--- src/rtl/ts_mux_scheduler.sv ---
// ts_mux_scheduler
// Packet-aligned round-robin scheduler for the four-channel TS output mux.
// It selects a channel only on that channel's sync byte. It then holds the
// selection for exactly PKT_LEN valid bytes, so the FIFO write side only
// ever sees whole transport packets that each start with a sync byte.
//
// Optional feature macro: TS_SCHED_TIMEOUT_EN
//   When defined, a packet whose channel stalls for TIMEOUT cycles is
//   aborted and timeout_err pulses. When undefined, timeout_err is tied to 0.
//
// Ports:
//   clk2        in   write-side clock (rising edge)
//   rstn        in   asynchronous active-low reset
//   valid_in    in   [3:0] per-channel byte valid
//   sync_in     in   [3:0] per-channel sync flag (qualified by valid_in)
//   ch_enable   in   [3:0] channel enable, sampled at arbitration only
//   mux_ctrl    out  [1:0] channel select (Mealy in IDLE)
//   gate_valid  out  valid gate for the FIFO write (Mealy)
//   pkt_done    out  one-cycle pulse after the final byte of a packet
//   sync_err    out  one-cycle pulse after an early sync byte
//   timeout_err out  one-cycle pulse after a stalled packet is aborted
//   pkt_cnt     out  [15:0] completed packet count, wraps
module ts_mux_scheduler #(
    parameter int PKT_LEN = 188,
    parameter int CNT_W   = 8,
    parameter int TIMEOUT = 1024
) (
    input  logic        clk2,
    input  logic        rstn,
    input  logic [3:0]  valid_in,
    input  logic [3:0]  sync_in,
    input  logic [3:0]  ch_enable,
    output logic [1:0]  mux_ctrl,
    output logic        gate_valid,
    output logic        pkt_done,
    output logic        sync_err,
    output logic        timeout_err,
    output logic [15:0] pkt_cnt
);

    localparam logic [0:0] ST_IDLE   = 1'b0;
    localparam logic [0:0] ST_PACKET = 1'b1;

    logic [0:0]       state_q, state_d;
    logic [1:0]       sel_q, sel_d;
    logic [1:0]       last_q, last_d;
    logic [CNT_W-1:0] byte_cnt_q, byte_cnt_d;
    logic [15:0]      pkt_cnt_q, pkt_cnt_d;
    logic             done_q, done_d;
    logic             serr_q, serr_d;
    logic             tout_q, tout_d;

`ifdef TS_SCHED_TIMEOUT_EN
    localparam int STALL_W = $clog2(TIMEOUT + 1);
    logic [STALL_W-1:0] stall_q, stall_d;
`endif

    logic [3:0] req_s;
    logic [1:0] grant_s;
    logic       any_req_s;
    logic [1:0] arb_idx_s;
    logic [1:0] mux_s;
    logic       gate_s;

    assign req_s = ch_enable & valid_in & sync_in;

    // Round-robin search starting one past the last served channel.
    always_comb begin
        grant_s   = 2'd0;
        any_req_s = 1'b0;
        arb_idx_s = 2'd0;
        for (int k = 1; k <= 4; k++) begin
            arb_idx_s = last_q + 2'(k);
            if (!any_req_s && req_s[arb_idx_s]) begin
                grant_s   = arb_idx_s;
                any_req_s = 1'b1;
            end else begin
                any_req_s = any_req_s;
            end
        end
    end

    // Next-state logic and Mealy mux/gate outputs.
    always_comb begin
        state_d    = state_q;
        sel_d      = sel_q;
        last_d     = last_q;
        byte_cnt_d = byte_cnt_q;
        pkt_cnt_d  = pkt_cnt_q;
        done_d     = 1'b0;
        serr_d     = 1'b0;
        tout_d     = 1'b0;
        mux_s      = sel_q;
        gate_s     = 1'b0;
`ifdef TS_SCHED_TIMEOUT_EN
        stall_d    = stall_q;
`endif
        case (state_q)
            ST_IDLE: begin
                if (any_req_s) begin
                    // The sync byte itself is forwarded in the grant cycle.
                    mux_s      = grant_s;
                    gate_s     = 1'b1;
                    sel_d      = grant_s;
                    byte_cnt_d = CNT_W'(1);
                    state_d    = ST_PACKET;
`ifdef TS_SCHED_TIMEOUT_EN
                    stall_d    = '0;
`endif
                end else begin
                    mux_s  = sel_q;
                    gate_s = 1'b0;
                end
            end
            ST_PACKET: begin
                mux_s  = sel_q;
                gate_s = valid_in[sel_q];
                if (valid_in[sel_q]) begin
`ifdef TS_SCHED_TIMEOUT_EN
                    stall_d = '0;
`endif
                    // A sync byte wins over a final byte: restart the count.
                    if (sync_in[sel_q]) begin
                        byte_cnt_d = CNT_W'(1);
                        serr_d     = 1'b1;
                    end else if (byte_cnt_q == CNT_W'(PKT_LEN - 1)) begin
                        state_d    = ST_IDLE;
                        last_d     = sel_q;
                        pkt_cnt_d  = pkt_cnt_q + 16'd1;
                        done_d     = 1'b1;
                        byte_cnt_d = '0;
                    end else begin
                        byte_cnt_d = byte_cnt_q + CNT_W'(1);
                    end
                end else begin
`ifdef TS_SCHED_TIMEOUT_EN
                    stall_d = stall_q + STALL_W'(1);
                    if (stall_d == STALL_W'(TIMEOUT)) begin
                        state_d = ST_IDLE;
                        last_d  = sel_q;
                        tout_d  = 1'b1;
                        stall_d = '0;
                    end else begin
                        tout_d  = 1'b0;
                    end
`else
                    tout_d = 1'b0;
`endif
                end
            end
            default: begin
                state_d = ST_IDLE;
            end
        endcase
    end

    // State and pulse registers.
    always_ff @(posedge clk2 or negedge rstn) begin
        if (!rstn) begin
            state_q    <= ST_IDLE;
            sel_q      <= 2'd0;
            last_q     <= 2'd3;
            byte_cnt_q <= '0;
            pkt_cnt_q  <= 16'd0;
            done_q     <= 1'b0;
            serr_q     <= 1'b0;
            tout_q     <= 1'b0;
`ifdef TS_SCHED_TIMEOUT_EN
            stall_q    <= '0;
`endif
        end else begin
            state_q    <= state_d;
            sel_q      <= sel_d;
            last_q     <= last_d;
            byte_cnt_q <= byte_cnt_d;
            pkt_cnt_q  <= pkt_cnt_d;
            done_q     <= done_d;
            serr_q     <= serr_d;
            tout_q     <= tout_d;
`ifdef TS_SCHED_TIMEOUT_EN
            stall_q    <= stall_d;
`endif
        end
    end

    // The Mealy outputs are forced low while reset is held, even with traffic present.
    assign mux_ctrl    = rstn ? mux_s : 2'd0;
    assign gate_valid  = rstn & gate_s;
    assign pkt_done    = done_q;
    assign sync_err    = serr_q;
    assign timeout_err = tout_q;
    assign pkt_cnt     = pkt_cnt_q;

endmodule

--- config.mk ---
export PLATFORM = ihp-sg13g2
export DESIGN_NAME = ts_mux_scheduler
export DESIGN_NICKNAME = d
export VERILOG_FILES = /design/src/rtl/ts_mux_scheduler.sv
export SDC_FILE = /design/constraint.sdc
export NUM_CORES = 1
export LEC_CHECK = 0
export BUFFER_PORTS_ARGS = -buffer_cell sg13g2_buf_4
export CAP_MARGIN = 15
export CORE_UTILIZATION = 45
export DETAILED_ROUTE_END_ITERATION = 7
export HOLD_SLACK_MARGIN = 0.15
export PLACE_DENSITY = 0.78
export REMOVE_ABC_BUFFERS = 1
export SYNTH_ARGS = -nofsm -noshare
export SYNTH_HDL_FRONTEND = slang
export SYNTH_SLANG_ARGS = --single-unit
--- constraint.sdc ---
create_clock -name clk2 -period 1.7 [get_ports clk2]
set_input_delay 0 -clock clk2 [delete_from_list [all_inputs] [get_ports clk2]]
set_output_delay 0 -clock clk2 [all_outputs]
set_load 0.05 [all_outputs]
==> run metrics, run 1 <==
result of the run=complete, no violations; signal arrival time at the worst endpoint=about 1500 ps; internal reg-to-reg setup slack=250 ps; TritonCTS Sinks=31; relative contribution of the clock network to total power=21.3%; global routing usage on Metal2=15.16%; Final Max Slew Viols=0; HPWL after detailed placement=around 4.2 mm; post-synthesis instance area=2903 um^2; sum of overflow across all layers after global routing=0; CTS Buffer Depth=2; transition at the pin with the smallest max-transition slack=401.4 ps; minimum clock period=1497 ps; worst hold path class=in2reg; highest-utilization routing layer at the global route stage=Metal2; GP Congestion=between 0.5 and 0.6; hold depth=5; Core Box Area=~6000 um^2; sequential share of power=roughly 64%; pin count of the biggest net entering global routing=9; Routed wire per std cell=24.49 um; element type at the critical path start=input pin; power density normalized to cell area=472.1 nW/um^2; maximum achievable frequency=0.6681 GHz; R2R cell count=5; P&R area growth vs syn=23.56%; area share of the leading cell type in the synthesized netlist=52.31%; via count of the first global-routing pass=1370; clock latency at the later pin of the worst-skew pair=220 ps; Clk pin slew, worst setup/hold paths=about 40 ps; distinct cell type count after synthesis=27; Starting Density=48.19%; RSZ-0062 raised after global routing=false; count of endpoints failing setup in the final report=0; number of synthesis warnings=1; Switching Power=0.0003398 W; Global Route Metal4 Usage=0.1401%; Setup Total Neg Slack=0 ps; Reg-to-Reg Start=sel_q[1]; maximum level of the CTS H-tree=3; CTS tree=built; Final Net Count=between 200 and 250; global-route usage over all layers=between 5 and 6%; setup clock skew after layout=5.254 ps; tap cell instance count=0; kind of end point of the critical path=output port; die span in y=115.3 um; design internal power=0.001353 W; max-fanout violation count=0; via density per instance=6.403; CP Data Required Time=1700 ps; Num CTS Buffers=9; total die area=13300 um^2; iteration-0 DRC count of the detailed router=93; first-pass GRT wire length=8.755 mm; sequential share of the synthesized area=~52%; combinational share of power=14.7%; library cell occupying the most area in the post-synthesis netlist=dfrbpq_1; Critical Path Fanout Max=2; most area-consuming cells after synthesis=dfrbpq_1 52%, xnor2_1 6.0%, nand2_1 4.8%, o21ai_1 4.4%, nand4_1 3.8%; final routed wirelength across all metal layers=5.289 mm; Metal3 usage in global routing=just under 9%; cell count after synthesis=166; leakage=172.8 nW; Remaining DRCs=0; via total after detailed routing=1383; Port-buffer cells=34; site row count=20; Hold Violations, Final=0; flip-flop cell with the highest count after synthesis=dfrbpq_1; share of the clock period used by the worst path=88.05%; worst min-delay path endpoint=sel_q[1]; clk root buf=buf_4; count of nets left with antenna violations after detail routing=0; start point of the worst min-delay path=ch_enable[2]; register bit count reported by yosys=31; cell types with the highest counts after synthesis=31 x dfrbpq_1, 19 x nand2_1, 14 x o21ai_1; endpoint of the lowest-slack register-to-register path=pkt_cnt[15]; average cell area after synthesis=17.49 um^2; worst hold slack=164.7 ps; max-capacitance violation count=0; fraction of layout cells with a size suffix above 1=about a fifth; peak supply drop=3010 uV; Slew Limit Headroom=a little over four fifths; number of detailed-routing iterations run before antenna repair=4; start-to-end type of the worst setup path=in2out; sw frac=20.07%; number of antenna violations at the first check in global routing=0; die width=115.3 um; most common cell in the netlist=dfrbpq_1; antenna diode count=0; I/O Pins=36; post-layout util=59.55%
[flip-flops by register name, summed over array words and instances (netlist names)]
signal / flops
pkt_cnt: 16
byte_cnt_q: 8
last_q: 2
sel_q: 2
pkt_done: 1
state_q: 1
sync_err: 1
[timing repair]
| action | in CTS | in global routing |
|---|---|---|
| hold buffers | 2 | 0 |
| gates resized for setup | 0 | 0 |
| endpoints found under the hold margin | 1 | 0 |
| setup buffers | 0 | 0 |
[cell families after synthesis]
logic type      Yosys count  synth area share, %
simple gates             80                26.19
compound gates           27                8.563
other cells               1               0.2500
xor+xnor                 16                8.000
buf+inv                   9                2.063
mux                       2                2.625
flops                    31                52.31
[critical path, cell delays in order]
cell and delay (ps):
dlygate4sd3_1 350, buf_4 90, nand4_1 150, dlygate4sd3_1 430
nor2_1 70, o21ai_1 70, a21oi_1 90, and2_1 110
buf_4 120
[how the worst max path moves through the flow]
| stage | start | end | slack (ps) | depth (start not counted) |
|---|---|---|---|---|
| after floorplan | sel_q[1] | pkt_cnt[15] | 310 | 5 |
| after global placement | sel_q[1] | pkt_cnt[9] | 290 | 5 |
| after detailed placement | sel_q[1] | pkt_cnt[15] | 260 | 5 |
| after CTS | ch_enable[3] | mux_ctrl[1] | 220 | 9 |
| after global routing | last_q[0] | mux_ctrl[1] | 40 | 7 |
| final | ch_enable[3] | mux_ctrl[1] | 200 | 9 |
[final cells by class]
| class | instances | area, um^2 |
|---|---|---|
| Sequential cell | 31 | 1519 |
| Fill cell | 326 | 2437 |
| Timing Repair Buffer | 42 | 569.7 |
| Clock inverter | 1 | 5.443 |
| Tie cell | 1 | 7.258 |
| Multi-Input combinational cell | 125 | 1317 |
| Clock buffer | 9 | 130.6 |
| Inverter | 7 | 38.10 |
[cells in the final DEF, fill, tap and decap left out]
master         instances
a21o_1                 1
a21oi_1               12
and2_1                 9
and4_1                 2
buf_1                  6
buf_4                 43
dfrbpq_1              31
dlygate4sd3_1          2
inv_1                  8
mux4_1                 2
nand2_1               19
nand2b_1               7
nand2b_2               1
nand3_1               12
nand3b_1               3
nand4_1               10
nor2_1                 6
nor2b_1                3
nor3_1                 1
nor3_2                 1
nor4_1                 2
nor4_2                 1
o21ai_1               14
or2_1                  1
or4_1                  2
tielo                  1
xnor2_1               12
xor2_1                 4
[per-stage QoR]
step	total power (W)	cells	area, um^2	setup WS (ps)
5_1_grt	0.001766	216	3587	43.23
6_report	0.001693	216	3587	203.2
4_1_cts	0.001704	216	3587	221.5
3_5_place_dp	0.001342	204	3418	262.5
2_1_floorplan	0.001250	164	2881	306.7
3_3_place_gp	0.001333	204	3418	294.6
[power groups by stage]
| stage | Clock, W | Combinational [W] | Sequential, W |
|---|---|---|---|
| global route | 0.000402 | 0.000276 | 0.00109 |
| detailed placement | 0 | 0.000248 | 0.00109 |
| global placement | 0 | 0.000241 | 0.00109 |
| floorplan | 0 | 0.000155 | 0.00110 |
| finish | 0.000360 | 0.000249 | 0.00108 |
| CTS | 0.000370 | 0.000250 | 0.00108 |
[metal layers]
layer,part of all wire [%],routed length (um)
Metal5,0,0
Metal4,3.5,183
Metal3,44,2318
Metal2,53,2786
(Power assumes the default switching activity.)
==> run 2: changes to the inputs <==
--- a/config.mk
+++ b/config.mk
@@ -7,10 +7,10 @@
 export LEC_CHECK = 0
 export BUFFER_PORTS_ARGS = -buffer_cell sg13g2_buf_4
 export CAP_MARGIN = 15
-export CORE_UTILIZATION = 45
+export CORE_UTILIZATION = 55
 export DETAILED_ROUTE_END_ITERATION = 7
 export HOLD_SLACK_MARGIN = 0.15
-export PLACE_DENSITY = 0.78
+export PLACE_DENSITY = 0.81
 export REMOVE_ABC_BUFFERS = 1
 export SYNTH_ARGS = -nofsm -noshare
 export SYNTH_HDL_FRONTEND = slang
==> run metrics, run 2 (same netlist as run 1, synthesis figures left out) <==
power density normalized to cell area=468.5 nW/um^2 (-0.75%); count of nets left with antenna violations after detail routing=0 (unchanged); Starting Density=59.26% (+11 points); Core Box Area=4899 um^2 (-19%); Metal2 Wirelength=2.886 mm (+3.6%); worst hold slack=163.3 ps (-1.389 ps); via density per instance=6.318 (-1.3%); count of endpoints failing setup in the final report=0 (unchanged); tap cell instance count=0 (unchanged); worst min-delay path endpoint=sel_q[0]; relative contribution of the clock network to total power=21.1% (-0.2 points); endpoint of the lowest-slack register-to-register path=pkt_cnt[9]; start point of the worst min-delay path=sync_in[3]; worst hold path class=in2reg; sw frac=19.75% (-0.31 points); minimum clock period=1529 ps (+31.83 ps); most frequent standard cell in the layout excluding fill and tap cells=buf_4; final cell count without fillers=217 (+0.46%); peak supply drop=3341 uV (+11%); number of detailed-routing iterations run before antenna repair=4 (unchanged); final routed wirelength across all metal layers=5.271 mm (-0.34%); setup clock skew after layout=4.007 ps (-1.247 ps); Slew Limit Headroom=83.81% (-0.18 points); clk root buf=buf_4; total die area=11590 um^2 (-13%); RSZ-0062 raised after global routing=false; site row count=18 (-10%); max FFs per register=16 (unchanged); global-route usage over all layers=6.862% (+1.0 points); maximum level of the CTS H-tree=3 (unchanged); sequential share of power=64.2% (+0.2 points); max-fanout violation count=0 (unchanged); Clk pin slew, worst setup/hold paths=30 ps (about the same); antenna diode count=0 (unchanged); CTS Buffer Depth=2 (unchanged); internal reg-to-reg setup slack=220 ps (-30 ps); Switching Power=0.0003335 W (-1.9%); Num CTS Buffers=9 (unchanged); routed wire length on Metal3=2.252 mm (-2.8%); P&R area growth vs syn=24.13%; max-capacitance violation count=0 (unchanged); number of antenna violations at the first check in global routing=0 (unchanged); Hold Violations, Final=0 (unchanged); die width=107.7 um (-6.7%); I/O Pins=36 (unchanged); transition at the pin with the smallest max-transition slack=405.8 ps (+4.416 ps); Detail Route Metal4 WL=132 um (-28%); Remaining DRCs=0 (unchanged); Critical Path Fanout Max=2 (unchanged); CTS resizes=0 (unchanged); Final Net Count=232 (+0.43%); GP Congestion=0.5366 (-8.4%); iteration-0 DRC count of the detailed router=66 (-29%); Setup Total Neg Slack=0 ps (unchanged); combinational share of power=14.8% (about the same); Final Max Slew Viols=0 (unchanged); Port-buffer cells=34 (unchanged); die span in y=107.7 um (-6.7%); kind of end point of the critical path=output port; pin count of the biggest net entering global routing=9 (unchanged); signal arrival time at the worst endpoint=1530 ps (+30 ps); CTS tree=built; HPWL after detailed placement=4.221 mm (+1.3%); fraction of layout cells with a size suffix above 1=21.20% (-0.098 points); CP Data Required Time=1700 ps (about the same); via total after detailed routing=1371 (-0.87%); start-to-end type of the worst setup path=in2out; most used cells in the layout excluding fill and tap cells=43 x buf_4, 31 x dfrbpq_1, 19 x nand2_1; Reg-to-Reg Start=sel_q[1]; result of the run=complete, no violations; sum of overflow across all layers after global routing=0 (unchanged); total instance count after detailed placement=204 (unchanged); TritonCTS Sinks=31 (unchanged); leakage=104.4 nW (-40%); element type at the critical path start=input pin; R2R cell count=5 (unchanged); maximum achievable frequency=0.6542 GHz (-2.1%); hold depth=5 (unchanged); Routed wire per std cell=24.29 um (-0.80%); first-pass GRT wire length=8.690 mm (-0.74%); share of the clock period used by the worst path=89.92% (+1.9 points); via count of the first global-routing pass=1383 (+0.95%); clock latency at the later pin of the worst-skew pair=210 ps (about the same); design internal power=0.001355 W (about the same)
run 2: metrics by stage:
stage / util (%) / setup slack, ps / area, um^2 / total power (W)
finish: 73.56 / 171.4 / 3603 / 0.001688
global route: 73.56 / 95.80 / 3603 / 0.001757
CTS: 73.56 / 219.8 / 3603 / 0.001698
detailed placement: 69.78 / 227.1 / 3418 / 0.001340
global placement: 69.78 / 297.1 / 3418 / 0.001331
floorplan: - / 306.7 / 2881 / 0.001250
run 2: worst max-delay path: stages:
cell	delay [ps]
dlygate4sd3_1	350
buf_4	90
nand4_1	180
dlygate4sd3_1	450
nor2_1	60
o21ai_1	70
a21oi_1	90
and2_1	110
buf_4	120
run 2: power groups by stage:
stage | registers (W) | logic [W] | clock network (W)
after CTS | 0.00108 | 0.000250 | 0.000365
after floorplan | 0.00110 | 0.000155 | 0
after global placement | 0.00109 | 0.000238 | 0
after detailed placement | 0.00109 | 0.000246 | 0
after global routing | 0.00109 | 0.000272 | 0.000397
final | 0.00108 | 0.000249 | 0.000356
run 2: worst max path at each step:
stage	start	to	slack, ps	depth (start not counted)
6_report	ch_enable[3]	mux_ctrl[1]	170	9
5_1_grt	ch_enable[3]	mux_ctrl[1]	100	9
4_1_cts	sel_q[1]	pkt_cnt[10]	220	5
3_5_place_dp	sel_q[1]	pkt_cnt[10]	230	5
3_3_place_gp	sel_q[1]	pkt_cnt[2]	300	6
2_1_floorplan	sel_q[1]	pkt_cnt[15]	310	5
run 2: cell type report:
cell class / instances / area (um^2)
multi-input combinational: 125 / 1317
fill: 223 / 1295
sequential: 31 / 1519
inverter: 7 / 38.10
clock buffer: 9 / 130.6
clock inverter: 1 / 5.443
timing repair buffer: 43 / 586.1
tie: 1 / 7.258
run 2: timing repair:
action / in CTS / in global routing
hold buffers: 3 / 0
hold endpoints to repair: 5 / 0
setup buffers: 0 / 0
run 2: layer usage:
metal   vias to the layer above  share of wire (%)  GRT usage (%)
Metal1                      710                  -              -
Metal2                      636                 55          18.21
Metal3                       25                 43          10.21
Metal4                        0                2.5              0
Metal5                        -                  0              0
==> run 3: changes to the inputs <==
--- a/config.mk
+++ b/config.mk
@@ -9,6 +9,7 @@
 export CAP_MARGIN = 15
 export CORE_UTILIZATION = 55
 export DETAILED_ROUTE_END_ITERATION = 7
+export GPL_TIMING_DRIVEN = 0
 export HOLD_SLACK_MARGIN = 0.15
 export PLACE_DENSITY = 0.81
 export REMOVE_ABC_BUFFERS = 1
==> run metrics, run 3 (same netlist as run 1, synthesis figures left out) <==
Core Box Area=4899 um^2 (unchanged); maximum achievable frequency=0.6616 GHz (+1.1%); worst path setup slack after routing=188.5 ps (+17.12 ps); share of the clock period used by the worst path=88.91% (-1.0 points); Final Net Count=237 (+2.2%); RSZ-0062 raised after global routing=false; Slew Limit Headroom=83.43% (-0.38 points); CP Data Required Time=1790 ps (+90 ps); element type at the critical path start=input pin; CTS tree=built; via total after detailed routing=1413 (+3.1%); Detail Route Metal4 WL=233 um (+77%); number of antenna violations at the first check in global routing=0 (unchanged); top layer in use=Metal4; PnR Total Power=0.001706 W (+1.1%); kind of end point of the critical path=flop; CTS Buffer Depth=2 (unchanged); antenna diode count=0 (unchanged); count of nets left with antenna violations after detail routing=0 (unchanged); total die area=11590 um^2 (unchanged); max-capacitance violation count=0 (unchanged); count of endpoints failing setup in the final report=0 (unchanged); iteration-0 DRC count of the detailed router=58 (-12%); clk root buf=buf_4; result of the run=complete, no violations; biggest cell delay along the critical path=440 ps (about the same); max-fanout violation count=0 (unchanged); fraction of layout cells with a size suffix above 1=21.62% (+0.42 points); worst hold slack=151.4 ps (-11.91 ps); CTS resizes=0 (unchanged); clock latency at the later pin of the worst-skew pair=220 ps (about the same); most frequent standard cell in the layout excluding fill and tap cells=buf_4; start-to-end type of the worst setup path=in2reg; Setup Total Neg Slack=0 ps (unchanged); setup slack at placement=76.87 ps (-150.3 ps); most used cells in the layout excluding fill and tap cells=44 x buf_4, 31 x dfrbpq_1, 19 x nand2_1; number of detailed-routing iterations run before antenna repair=4 (unchanged); Crit path top cell by count=dlygate4sd3_1; max FFs per register=16 (unchanged); worst hold path class=in2async; final routed wirelength across all metal layers=5.458 mm (+3.5%); Port-buffer cells=34 (unchanged); global-route usage over all layers=6.834% (-0.028 points); via count of the first global-routing pass=1375 (-0.58%); sum of overflow across all layers after global routing=0 (unchanged); P&R area growth vs syn=25.69%; I/O Pins=36 (unchanged); Clk pin slew, worst setup/hold paths=40 ps (about the same); HPWL after detailed placement=4.141 mm (-1.9%); Starting Density=59.26% (unchanged); transition at the pin with the smallest max-transition slack=415.4 ps (+9.521 ps); Hold Violations, Final=0 (unchanged); power density normalized to cell area=467.6 nW/um^2 (-0.19%); minimum clock period=1512 ps (-17.12 ps); via density per instance=6.365 (+0.74%); Metal2 Wirelength=2.875 mm (-0.38%); signal arrival time at the worst endpoint=1600 ps (+70 ps); GP Congestion=0.5903 (+10%); ordered list of cells on the worst path=dlygate4sd3_1 > buf_4 > nand3_1 > dlygate4sd3_1 > a21oi_1 > a21oi_1 > dlygate4sd3_1 > o21ai_1; leakage=106.4 nW (+2.0%); Remaining DRCs=0 (unchanged); post-detailed-placement cell area=3411 um^2 (-0.21%); Num CTS Buffers=9 (unchanged); die span in y=107.7 um (unchanged); setup clock skew after layout=3.127 ps (-0.8804 ps); slowest stage cell on the critical path=dlygate4sd3_1; routed wire length on Metal3=2.349 mm (+4.3%); area used by multi-input combinational logic=1317 um^2 (unchanged); first-pass GRT wire length=8.488 mm (-2.3%); pin count of the biggest net entering global routing=9 (unchanged); tap cell instance count=0 (unchanged); Final Max Slew Viols=0 (unchanged); peak supply drop=3806 uV (+14%); Routed wire per std cell=24.59 um (+1.2%); register area=1519 um^2 (unchanged); site row count=18 (unchanged); number of fill cells=204 (-8.5%); die width=107.7 um (unchanged); TritonCTS Sinks=31 (unchanged); Critical Path Fanout Max=4 (+2); post-route standard cell area excluding fillers=3649 um^2 (+1.3%); maximum level of the CTS H-tree=3 (unchanged)
run 3: cell types whose count changed in the layout (fill, tap and decap cells not counted), sizes merged:
cell / delta
buf: +5
run 3: worst max-delay path: cells and delay by family:
| family | cells | cell delay [ps] |
|---|---|---|
| buffers and inverters | 4 | 1270 |
| AND/OR/NAND/NOR | 1 | 120 |
| AO/OA/AOI/OAI | 3 | 210 |
run 3: final timing paths:
path / cells after the start / startpoint / to / slack [ps]
max: 8 / sync_in[3] / sel_q[0] / 190
min: 2 / rstn / pkt_cnt[2] / 150
max reg2reg: 8 / sel_q[1] / pkt_cnt[7] / 200
min reg2reg: 1 / pkt_cnt[14] / pkt_cnt[14] / 300
max in group asynchronous: 3 / rstn / sel_q[0] / 1220
min in group clk2: 5 / ch_enable[3] / sel_q[1] / 160
run 3: repair_timing:
action                                 4_1_cts  5_1_grt
hold buffers                                 3        0
setup endpoints to repair                    0        5
setup buffers                                0        6
endpoints found under the hold margin        1        0
run 3: power breakdown:
part	switching (W)	internal [W]
combinational	0.000142	0.000121
sequential	0.0000383	0.00105
clock	0.000163	0.000195
total	0.000344	0.00136
run 3: final cells by class:
type	instances	area share [%]
inverters	7	1.044
clock inverters	1	0.1492
repair buffers	48	17.30
multi-input cells	125	36.10
flip-flops and latches	31	41.62
tie cells	1	0.1989
clock buffers	9	3.580
run 3: per-stage QoR:
step | cells | util (%)
floorplan | 164 | -
global placement | 198 | 68.89
detailed placement | 203 | 69.63
CTS | 216 | 73.41
global route | 222 | 74.48
finish | 222 | 74.48
run 3: per-layer routing:
metal	vias to the layer above	GRT usage (%)
Metal1	725	-
Metal2	644	17.83
Metal3	44	10.37
Metal4	0	0.04235
Metal5	-	0
